<file path="config.mk">
export PLATFORM = ihp-sg13g2
export DESIGN_NAME = load_store_unit
export DESIGN_NICKNAME = d
export VERILOG_FILES = /design/src/rtl/lsu_pkg.sv /design/src/rtl/lsu_align.sv /design/src/rtl/load_store_unit.sv
export SDC_FILE = /design/constraint.sdc
export NUM_CORES = 1
export LEC_CHECK = 0
export ABC_AREA = 0
export BUFFER_PORTS_ARGS = -buffer_cell sg13g2_buf_1
export CAP_MARGIN = 15
export CORE_AREA = 25 25 185 188
export DETAILED_ROUTE_END_ITERATION = 7
export DIE_AREA = 0 0 210 213
export PLACE_DENSITY = 0.66
export REMOVE_ABC_BUFFERS = 1
export SLEW_MARGIN = 10
export SYNTH_ARGS = -nofsm -noshare
export SYNTH_HDL_FRONTEND = slang
export SYNTH_SLANG_ARGS = --single-unit
</file>
<file path="constraint.sdc">
create_clock -name clk -period 3.8 [get_ports clk]
set_clock_uncertainty 0.2 [all_clocks]
set_input_delay 0.95 -clock clk [delete_from_list [all_inputs] [get_ports clk]]
set_output_delay 0.95 -clock clk [all_outputs]
set_load 0.03 [all_outputs]
</file>
<file path="src/rtl/lsu_pkg.sv">
// lsu_pkg: shared definitions for the load/store unit.
//   - RV32I load/store width codes (funct3)
//   - FSM state encoding
//   - latched request record
//   - default access timeout (used when LSU_TIMEOUT_EN is defined)
package lsu_pkg;

  localparam logic [2:0] F3_B  = 3'b000;
  localparam logic [2:0] F3_H  = 3'b001;
  localparam logic [2:0] F3_W  = 3'b010;
  localparam logic [2:0] F3_BU = 3'b100;
  localparam logic [2:0] F3_HU = 3'b101;

  localparam int unsigned LSU_TIMEOUT_DEF = 255;

  // Data word viewed as byte lanes.
  localparam int NUM_LANES = 4;
  localparam int LANE_W    = 8;

  typedef enum logic [1:0] {
    IDLE   = 2'd0,
    ACCESS = 2'd1,
    WB     = 2'd2,
    ERR    = 2'd3
  } lsu_state_e;

  // Fields of the accepted request still needed after IDLE.
  typedef struct packed {
    logic       load;
    logic [2:0] funct3;
    logic [1:0] addr_lo;
    logic [4:0] rd;
  } lsu_req_t;

endpackage

</file>
<file path="src/rtl/lsu_align.sv">
// lsu_align: combinational lane logic for the load/store unit.
//   addr_lo   in  2 : byte offset within the word
//   funct3    in  3 : access width code
//   wdata     in 32 : right-justified store data
//   rdata     in 32 : word read from memory
//   wstrb     out 4 : store byte enables (meaningless for loads)
//   wdata_al  out 32: store data replicated onto every candidate lane
//   load_data out 32: extracted and extended load result
//   misaligned out 1: access misaligned or funct3 not a legal width
module lsu_align
  import lsu_pkg::*;
(
  input  logic [1:0]  addr_lo,
  input  logic [2:0]  funct3,
  input  logic [31:0] wdata,
  input  logic [31:0] rdata,
  output logic [3:0]  wstrb,
  output logic [31:0] wdata_al,
  output logic [31:0] load_data,
  output logic        misaligned
);

  logic [NUM_LANES-1:0][LANE_W-1:0] rlanes;
  logic [LANE_W-1:0]                rbyte;
  logic [15:0]                      rhalf;

  assign rlanes = rdata;
  assign rbyte  = rlanes[addr_lo];
  assign rhalf  = addr_lo[1] ? rdata[31:16] : rdata[15:0];

  // Store side. BU/HU codes on a store behave as B/H; only the three
  // unused codes are rejected.
  always_comb begin
    wstrb      = 4'b0000;
    wdata_al   = wdata;
    misaligned = 1'b0;
    case (funct3)
      F3_B, F3_BU: begin
        wstrb    = 4'b0001 << addr_lo;
        wdata_al = {4{wdata[7:0]}};
      end
      F3_H, F3_HU: begin
        misaligned = addr_lo[0];
        wstrb      = 4'b0011 << addr_lo;
        wdata_al   = {2{wdata[15:0]}};
      end
      F3_W: begin
        misaligned = |addr_lo;
        wstrb      = 4'b1111;
      end
      default: misaligned = 1'b1;
    endcase
  end

  always_comb begin
    load_data = rdata;
    case (funct3)
      F3_B:    load_data = {{24{rbyte[7]}}, rbyte};
      F3_BU:   load_data = {24'h0, rbyte};
      F3_H:    load_data = {{16{rhalf[15]}}, rhalf};
      F3_HU:   load_data = {16'h0, rhalf};
      default: load_data = rdata;
    endcase
  end

endmodule

</file>
<file path="src/rtl/load_store_unit.sv">
// load_store_unit: memory-access stage between execute and the register file.
// Takes one load/store per req_valid/req_ready handshake, runs a single
// data-bus transfer and, for loads, writes the extended result to the
// register file as a one-cycle pulse. Misaligned or illegal-width requests
// retire through ERR without any bus activity.
//
// Optional feature: define LSU_TIMEOUT_EN to abort an ACCESS after
// TIMEOUT_CYCLES cycles without mem_ready (reported on bus_err).
//
// Ports:
//   clk, reset                 clock, async active-high reset
//   req_valid/req_ready        request handshake (ready only in IDLE)
//   req_load, req_funct3,
//   req_addr, req_wdata,req_rd request fields
//   mem_valid/mem_ready        bus handshake
//   mem_addr/mem_wstrb/
//   mem_wdata/mem_rdata        bus address, byte enables, data
//   rf_we/rf_w/rf_data         register-file write port
//   done/misaligned/bus_err    retirement pulse and error flags
module load_store_unit
  import lsu_pkg::*;
#(
  parameter int unsigned TIMEOUT_CYCLES = LSU_TIMEOUT_DEF
) (
  input  logic        clk,
  input  logic        reset,
  input  logic        req_valid,
  output logic        req_ready,
  input  logic        req_load,
  input  logic [2:0]  req_funct3,
  input  logic [31:0] req_addr,
  input  logic [31:0] req_wdata,
  input  logic [4:0]  req_rd,
  output logic        mem_valid,
  input  logic        mem_ready,
  output logic [31:0] mem_addr,
  output logic [3:0]  mem_wstrb,
  output logic [31:0] mem_wdata,
  input  logic [31:0] mem_rdata,
  output logic        rf_we,
  output logic [4:0]  rf_w,
  output logic [31:0] rf_data,
  output logic        done,
  output logic        misaligned,
  output logic        bus_err
);

  if (TIMEOUT_CYCLES < 1 || TIMEOUT_CYCLES > 65535) begin : g_bad_timeout
    $error("load_store_unit: TIMEOUT_CYCLES must be in 1..65535");
  end

  lsu_state_e state, state_n;
  lsu_req_t   req_q;

  logic        accept;
  logic        xfer_done;
  logic        tmo;
  logic [1:0]  al_addr_lo;
  logic [2:0]  al_funct3;
  logic [3:0]  al_wstrb;
  logic [31:0] al_wdata;
  logic [31:0] al_load;
  logic        al_mis;

  // One aligner serves both phases: in IDLE it looks at the incoming
  // request (lanes, misalignment), afterwards at the latched request so
  // the returning read word can be extracted.
  assign al_addr_lo = (state == IDLE) ? req_addr[1:0] : req_q.addr_lo;
  assign al_funct3  = (state == IDLE) ? req_funct3    : req_q.funct3;

  lsu_align u_align (
    .addr_lo   (al_addr_lo),
    .funct3    (al_funct3),
    .wdata     (req_wdata),
    .rdata     (mem_rdata),
    .wstrb     (al_wstrb),
    .wdata_al  (al_wdata),
    .load_data (al_load),
    .misaligned(al_mis)
  );

`ifdef LSU_TIMEOUT_EN
  localparam logic [15:0] TMO_LAST = 16'(TIMEOUT_CYCLES - 1);
  logic [15:0] tmo_cnt;

  // Counter holds the number of ACCESS cycles already spent, so the
  // TIMEOUT_CYCLES-th cycle without mem_ready is the abort cycle.
  assign tmo = (state == ACCESS) && !mem_ready && (tmo_cnt == TMO_LAST);

  always_ff @(posedge clk or posedge reset) begin
    if (reset)                tmo_cnt <= '0;
    else if (accept)          tmo_cnt <= '0;
    else if (state == ACCESS) tmo_cnt <= tmo_cnt + 16'd1;
  end
`else
  assign tmo = 1'b0;
`endif

  assign xfer_done = (state == ACCESS) && mem_ready;

  always_comb begin
    state_n = state;
    accept  = 1'b0;
    case (state)
      IDLE: begin
        if (req_valid) begin
          accept  = 1'b1;
          state_n = al_mis ? ERR : ACCESS;
        end
      end
      ACCESS: begin
        if (mem_ready)  state_n = req_q.load ? WB : IDLE;
        else if (tmo)   state_n = IDLE;
      end
      WB:      state_n = IDLE;
      ERR:     state_n = IDLE;
      default: state_n = IDLE;
    endcase
  end

  assign req_ready = (state == IDLE);
  assign mem_valid = (state == ACCESS);
  assign rf_w      = req_q.rd;

  // Status pulses are registered on the transition that causes them:
  // a load's done lands in WB, a store's or timeout's in the following
  // IDLE cycle, a misaligned request's in ERR.
  always_ff @(posedge clk or posedge reset) begin
    if (reset) begin
      state      <= IDLE;
      req_q      <= '0;
      mem_addr   <= '0;
      mem_wstrb  <= 4'b0000;
      mem_wdata  <= '0;
      rf_data    <= '0;
      rf_we      <= 1'b0;
      done       <= 1'b0;
      misaligned <= 1'b0;
    end else begin
      state      <= state_n;
      done       <= xfer_done || (accept && al_mis) || tmo;
      misaligned <= accept && al_mis;
      rf_we      <= xfer_done && req_q.load && (req_q.rd != 5'd0);
      if (accept) begin
        req_q     <= '{load: req_load, funct3: req_funct3,
                       addr_lo: req_addr[1:0], rd: req_rd};
        mem_addr  <= {req_addr[31:2], 2'b00};
        mem_wstrb <= (req_load || al_mis) ? 4'b0000 : al_wstrb;
        mem_wdata <= al_wdata;
      end
      if (xfer_done && req_q.load) rf_data <= al_load;
    end
  end

`ifdef LSU_TIMEOUT_EN
  always_ff @(posedge clk or posedge reset) begin
    if (reset) bus_err <= 1'b0;
    else       bus_err <= tmo;
  end
`else
  assign bus_err = 1'b0;
`endif

endmodule
</file>
==> metrics.cfg, run 1 <==
[synth]
syn-instance-count=490
yosysSeqAreaShare_pct=55.6
synth_flop_cell=dfrbpq_1
netlist_area_sq_um=10000
yosysTopAreaCell=dfrbpq_1
ys_types=32
yosys_register_bits=114
synth_warnings=1
synth_top_area_share_pct=55.6
synth.most_common_cell=dfrbpq_1
postSynthAreaPerCell_sq_um=20.5
synth_commonest_cells=114 x dfrbpq_1, 87 x mux2_1, 54 x a221oi_1, 39 x inv_1, 31 x buf_1
synthTopCellsByArea=dfrbpq_1 56%, mux2_1 16%, a221oi_1 7.8%, buf_1 2.2%, inv_1 2.1%

[clock_tree]
clk_latency_ns=0.37
cts_resized=0
clock-root-buffer=buf_8
cts_setup_buffers=0
htreeDepth=5
cts_buffer_depth=3
cts_tree=built
cts_sinks=114
holdBufCountCts=0
clkTransAtPathRegs_ns=0.02
cts_buffers=49

[layout]
antenna_cells=0
multi_input_area_sq_um=3750
fill_cells=1414
nets=881
syn_to_final_growth_pct=31.4
drive_gt1_share_pct=6.89
fin_util_pct=52.1
regArea_sq_um=5580

[route]
vias=4920
wl_per_cell_um=34.6
dr.pass1.iters=4
via_per_inst=6.28
route.detailed.drc=0
drt_iter0_drc=250
antenna_left=0
routed_wl_mm=27.1

[worst_setup_path]
crit_arrival_ns=2.26
critical_path_class=in2reg
cp.buffers_inverters=3
path_cells=buf_1 > mux2_1 > buf_1 > mux2_1 > buf_1 > a221oi_1 > a221oi_1
cp_slowest_cell=buf_1
reg2reg_slack_ns=1.80
reg2reg_from=state[0]$_DFFE_PP0P_
worst_setup_path_end_kind=flop
critPathTopFamily=buffers and inverters
timing.critical_path.mode_cell=buf_1
cp_slowest_stage_delay_ns=0.25
worstSetupStartpointType=input pin
crit_path_start=req_addr[1]
critPathRequiredTime_ns=3.83
r2r_cells=7
worst-path-max-fanout=8
regToRegEndpoint=rf_data[25]$_DFFE_PP0P_

[place]
place_congestion=0.578
io_buffer_count=216
preCtsSetupSlack_ns=1.25
dpl.hpwl_mm=21.9

[die]
start_util_pct=39.7
die_w_um=210
core_sq_um=25300
io_pins=220
rows=42
dieArea_sq_um=44700
num_tap_cells=0
die_h_um=213

[timing]
report.final.slew_viol_count=0
period_share_pct=58.8
min_period_ns=2.24
worst_slew_pin_slew_ns=0.472
rsz0062_at_grt=no
hold_viol=0
setup_violations=0
slew_headroom_pct=81.2
fmax_mhz=447
layout_setup_ws_ns=1.56
final.setup.tns_ns=0
drv_fanout=1

[power_and_ir_drop]
p_sw_mw=2.02
p_per_area_nw_per_um2=489
p_total_mw=6.45
clkPwrFrac_pct=27.2
swShare_pct=31.4
p_comb_share_pct=32.1
intPower_mw=4.42
p_leak_nw=850
sequentialPowerShare_pct=40.7
vdd_drop_max_mv=5.82

[hold_path]
hold_end=mem_wdata[31]$_DFFE_PP0P_
min_path_type=reg2reg
hold_path.startpoint=mem_wdata[31]$_DFFE_PP0P_
whs_path_depth=2

[outcome]
violations=max-fanout violations
outcome=finished with violations

[global_route]
gr-total-overflow=0
grt_max_degree=17
grt_first_pass_wirelength_mm=39.8
grt_pass1_vias=5187
antenna_found_initial=0
grt_usage_pct=7.99

[job]
max_cap_viol_count=0

-- cell type report --
type                    instances  share of cell area [%]
flip-flops and latches        114                    42.3
multi-input cells             284                    28.4
repair buffers                280                    15.4
inverters                      40                    1.69
clock buffers                  49                    11.4
tie cells                       3                   0.165
clock inverters                14                   0.578
-- state kept, by name (all words and copies together), names as in the netlist --
register / count
mem_wdata: 32
rf_data: 32
state: 2
done: 1
rf_w: 5
mem_addr: 30
mem_wstrb: 4
misaligned: 1
req_q: 6
rf_we: 1
-- how the worst max path moves through the flow --
stage                                     endpoint  slack, ns  cells after the start
after global placement     rf_data[18]$_DFFE_PP0P_       1.35                      7
final                      rf_data[29]$_DFFE_PP0P_       1.56                      7
after detailed placement   rf_data[29]$_DFFE_PP0P_       1.25                      7
after floorplan           mem_wstrb[3]$_DFFE_PP0P_       0.37                      3
after CTS                  rf_data[29]$_DFFE_PP0P_       1.61                      7
after global routing       rf_data[10]$_DFFE_PP0P_       1.51                      6
-- power by group through the flow --
stage | Combinational (mW) | Clock, mW | Sequential, mW
detailed placement | 2.08 | 0 | 2.64
global route | 2.23 | 1.83 | 2.68
floorplan | 0.984 | 0 | 3.10
global placement | 2.04 | 0 | 2.62
finish | 2.07 | 1.75 | 2.62
CTS | 2.09 | 1.76 | 2.63
-- worst register-to-register path: stages, from the launching register on --
cell,delay (ns)
dfrbpq_1,0.20
or2_1,0.19
buf_1,0.18
a21oi_1,0.41
nor2_2,0.19
buf_1,0.19
a221oi_1,0.20
a221oi_1,0.11
-- stage by stage --
stage / hold WS (ns) / instance area (sq um) / std cells
2_1_floorplan: 0.0821 / 9580 / 441
3_3_place_gp: 0.0722 / 11600 / 721
3_5_place_dp: 0.0759 / 11600 / 721
4_1_cts: 0.0820 / 13200 / 784
5_1_grt: 0.0949 / 13200 / 784
6_report: 0.0777 / 13200 / 784
-- cell families after synthesis --
kind of cell,share of synthesized area (%)
compound gates,14.8
buf+inv,6.99
other cells,0.0723
mux,16.1
simple gates,6.40
flops,55.6
-- layout by cell type, fill, tap and decap left out, types with 4 or more instances in the layout --
cell type,Yosys,layout
a221oi_1,54,54
dfrbpq_1,114,114
buf_16,0,16
inv_1,39,53
o21ai_1,18,18
a21o_1,10,10
and2_1,5,5
nor2b_1,12,12
buf_1,31,279
mux2_1,87,87
nor4_1,4,4
nor2_1,4,4
a21oi_1,23,23
nand2_1,27,27
buf_8,2,33
a22oi_1,19,19
-- metal layers --
metal   vias to the layer above  routed length (um)  global-route usage [%]
Metal2                     2344               13800                    19.4
Metal1                     2447                   -                       -
Metal3                      129               12500                    13.0
Metal5                        -                   0                       0
Metal4                        0                 827                   0.245
Power figures use the tool's default switching activity.
==> inputs of run 2 (changes only) <==
Settings changed: ABC_AREA 0 to 1, CORE_AREA 25 25 185 188 to 25 25 184 187, DIE_AREA 0 0 210 213 to 0 0 209 212.
Clock period 3.8 ns to 2.3 ns, I/O delays scaled along.
==> metrics.cfg, run 2 <==
[die]
start_util_pct=39.3  ; was 39.7%
die_h_um=212  ; was 213 um
dieArea_sq_um=44300  ; was 44700 sq um
die_w_um=209  ; was 210 um
core_sq_um=25100  ; was 25300 sq um
rows=42  ; unchanged
num_tap_cells=0  ; unchanged
io_pins=220  ; unchanged

[clock_tree]
clock-root-buffer=buf_8  ; unchanged
cts_tree=built  ; unchanged
htreeDepth=5  ; unchanged
cts_buffer_depth=3  ; unchanged
clkTransAtPathRegs_ns=0.02  ; about the same
cts_setup_buffers=0  ; unchanged
cts_resized=0  ; unchanged
cts_buffers=49  ; unchanged
clk_latency_ns=0.36  ; was 0.37 ns
holdBufCountCts=0  ; unchanged
cts_sinks=114  ; unchanged

[worst_setup_path]
critPathRequiredTime_ns=2.35  ; was 3.83 ns
cp_slowest_stage_delay_ns=0.20  ; was 0.25 ns
critPathTopFamily=simple AND/OR/NAND/NOR gates  ; was buffers and inverters
cp.buffers_inverters=2  ; was 3
critical_path_class=reg2reg  ; was in2reg
crit_arrival_ns=1.89  ; was 2.26 ns
path_cells=nor2_2 > buf_1 > nand2_1 > o21ai_1 > nor2_1 > a21oi_1 > nor2b_2 > nand2_1 > nand2_2 > buf_2 > nor2b_1 > nor2b_1  ; was buf_1 > mux2_1 > buf_1 > mux2_1 > buf_1 > a221oi_1 > a221oi_1
worst-path-max-fanout=8  ; unchanged
worst_setup_path_end_kind=flop  ; unchanged
cp_slowest_cell=buf_1  ; unchanged
worstSetupStartpointType=flop  ; was input pin

[timing]
fmax_mhz=543
hold_viol=0  ; unchanged
worst_slew_pin_slew_ns=0.358  ; was 0.472 ns
rsz0062_at_grt=no  ; unchanged
period_share_pct=80.1
slew_headroom_pct=85.7  ; was 81.2%
setup_violations=0  ; unchanged
report.final.slew_viol_count=0  ; unchanged
whs_ns=0.0842  ; was 0.0777 ns
min_period_ns=1.84
drv_fanout=1  ; unchanged

[synth]
ys_types=27  ; was 32
yosysTopAreaCell=dfrbpq_1  ; unchanged
netlist_area_sq_um=9880  ; was 10000 sq um
synth_warnings=1  ; unchanged
synthTopCellsByArea=dfrbpq_1 57%, mux2_1 7.7%, a21oi_1 6.7%, nand2_1 4.0%, o21ai_1 3.8%  ; was dfrbpq_1 56%, mux2_1 16%, a221oi_1 7.8%, buf_1 2.2%, inv_1 2.1%
postSynthAreaPerCell_sq_um=17.9  ; was 20.5 sq um
syn-instance-count=551  ; was 490
synth_top_area_share_pct=56.5  ; was 55.6%
yosys_register_bits=114  ; unchanged
synth_flop_cell=dfrbpq_1  ; unchanged
yosysSeqAreaShare_pct=56.5  ; was 55.6%
synth_commonest_cells=114 x dfrbpq_1, 73 x a21oi_1, 55 x nand2_1, 42 x mux2_1, 41 x o21ai_1  ; was 114 x dfrbpq_1, 87 x mux2_1, 54 x a221oi_1, 39 x inv_1, 31 x buf_1
synth.most_common_cell=dfrbpq_1  ; unchanged

[global_route]
gr-total-overflow=0  ; unchanged
grt_first_pass_wirelength_mm=38.4  ; was 39.8 mm
grt_usage_pct=7.73  ; was 7.99%
antenna_found_initial=0  ; unchanged
grt_pass1_vias=5230  ; was 5187
grt_max_degree=17  ; unchanged

[route]
route.metal3.wl_mm=12.0  ; was 12.5 mm
route.detailed.drc=0  ; unchanged
vias=4883  ; was 4920
routed_wl_mm=25.9  ; was 27.1 mm
dr.pass1.iters=4  ; unchanged
wl_per_cell_um=30.0  ; was 34.6 um
route.metal4.wl_um=536  ; was 827 um
antenna_left=0  ; unchanged
via_per_inst=5.65  ; was 6.28
drt_iter0_drc=234  ; was 250
wl_metal2_mm=13.4  ; was 13.8 mm

[layout]
multi_input_area_sq_um=3650  ; was 3750 sq um
nets=962  ; was 881
fill_cells=1443  ; was 1414
drive_gt1_share_pct=11.3  ; was 6.89%
syn_to_final_growth_pct=33.7  ; was 31.4%
antenna_cells=0  ; unchanged
regArea_sq_um=5580  ; unchanged
final_cell_mix=277 x buf_1, 114 x dfrbpq_1, 73 x a21oi_1, 55 x nand2_1, 52 x inv_1  ; was 279 x buf_1, 114 x dfrbpq_1, 87 x mux2_1, 54 x a221oi_1, 53 x inv_1
top_regs=mem_wdata: 32 flops, rf_data: 32 flops, mem_addr: 30 flops  ; unchanged
final_common_cell=buf_1  ; unchanged

[outcome]
outcome=finished with violations  ; unchanged
violations=max-fanout violations  ; unchanged

[place]
place_congestion=0.559  ; was 0.578
dpl.hpwl_mm=20.6  ; was 21.9 mm
io_buffer_count=216  ; unchanged

[hold_path]
min_path_type=reg2reg  ; unchanged

[power_and_ir_drop]
p_total_mw=11.1  ; was 6.45 mW
vdd_drop_max_mv=9.46  ; was 5.82 mV
p_leak_nw=835  ; was 850 nW
p_per_area_nw_per_um2=844  ; was 489 nW/um^2

[job]
max_cap_viol_count=0  ; unchanged

-- run 2: changes by cell type in the layout (fill, tap and decap cells not counted), moves of 23 or more --
cell | previous run | this run
a21oi_1 | 23 | 73
a221oi_1 | 54 | 8
mux2_1 | 87 | 42
nand2_1 | 27 | 55
nor2_1 | 4 | 32
o21ai_1 | 18 | 41
-- run 2: routing by layer --
metal | GRT usage, % | up-vias | part of all wire (%)
Metal4 | 0.0986 | 0 | 2.1
Metal1 | - | 2550 | -
Metal5 | 0 | - | 0
Metal2 | 18.8 | 2250 | 52
Metal3 | 12.7 | 83 | 46
-- run 2: metrics by stage --
step                      TNS [ns]  instances  cell area [sq um]  setup slack [ns]  utilization (%)
after floorplan            -183.25        512               9490             -2.14                -
after global placement           0        802              11600             0.271             46.2
after detailed placement         0        802              11600             0.224             46.2
after CTS                        0        865              13200             0.431             52.5
after global routing             0        865              13200             0.266             52.5
final                            0        865              13200             0.458             52.5
-- run 2: worst min-delay path, cell delays in order (launching register included) --
cell and delay, ns:
dfrbpq_1 0.17, nand2_1 0.04, o21ai_1 0.04
-- run 2: area by class of cell --
cell class | count | share of cell area (%)
Timing Repair Buffer | 290 | 16.2
Multi-Input combinational cell | 355 | 27.7
Clock buffer | 49 | 11.4
Clock inverter | 14 | 0.577
Tie cell | 3 | 0.165
Sequential cell | 114 | 42.3
Inverter | 40 | 1.70
-- run 2: where the power goes --
part	internal [mW]	switching [mW]
registers	4.03	0.274
logic	1.39	2.57
clock network	2.07	0.806
total	7.49	3.66
-- run 2: logic make-up after synthesis --
logic type	synth area share, %
compound gates	14.7
buf+inv	6.41
flops	56.5
mux	7.71
other cells	0.0735
simple gates	14.5
-- run 2: worst paths after layout --
check / start / endpoint / slack, ns / cells after the start
max: state[0]$_DFFE_PP0P_ / rf_data[29]$_DFFE_PP0P_ / 0.46 / 12
min: mem_wdata[30]$_DFFE_PP0P_ / mem_wdata[30]$_DFFE_PP0P_ / 0.08 / 2
max reg2reg: state[0]$_DFFE_PP0P_ / rf_data[29]$_DFFE_PP0P_ / 0.46 / 12
min reg2reg: mem_wdata[30]$_DFFE_PP0P_ / mem_wdata[30]$_DFFE_PP0P_ / 0.08 / 2
max in group asynchronous: reset / mem_wdata[16]$_DFFE_PP0P_ / 1.04 / 4
min in group asynchronous: reset / mem_wdata[18]$_DFFE_PP0P_ / 0.42 / 2
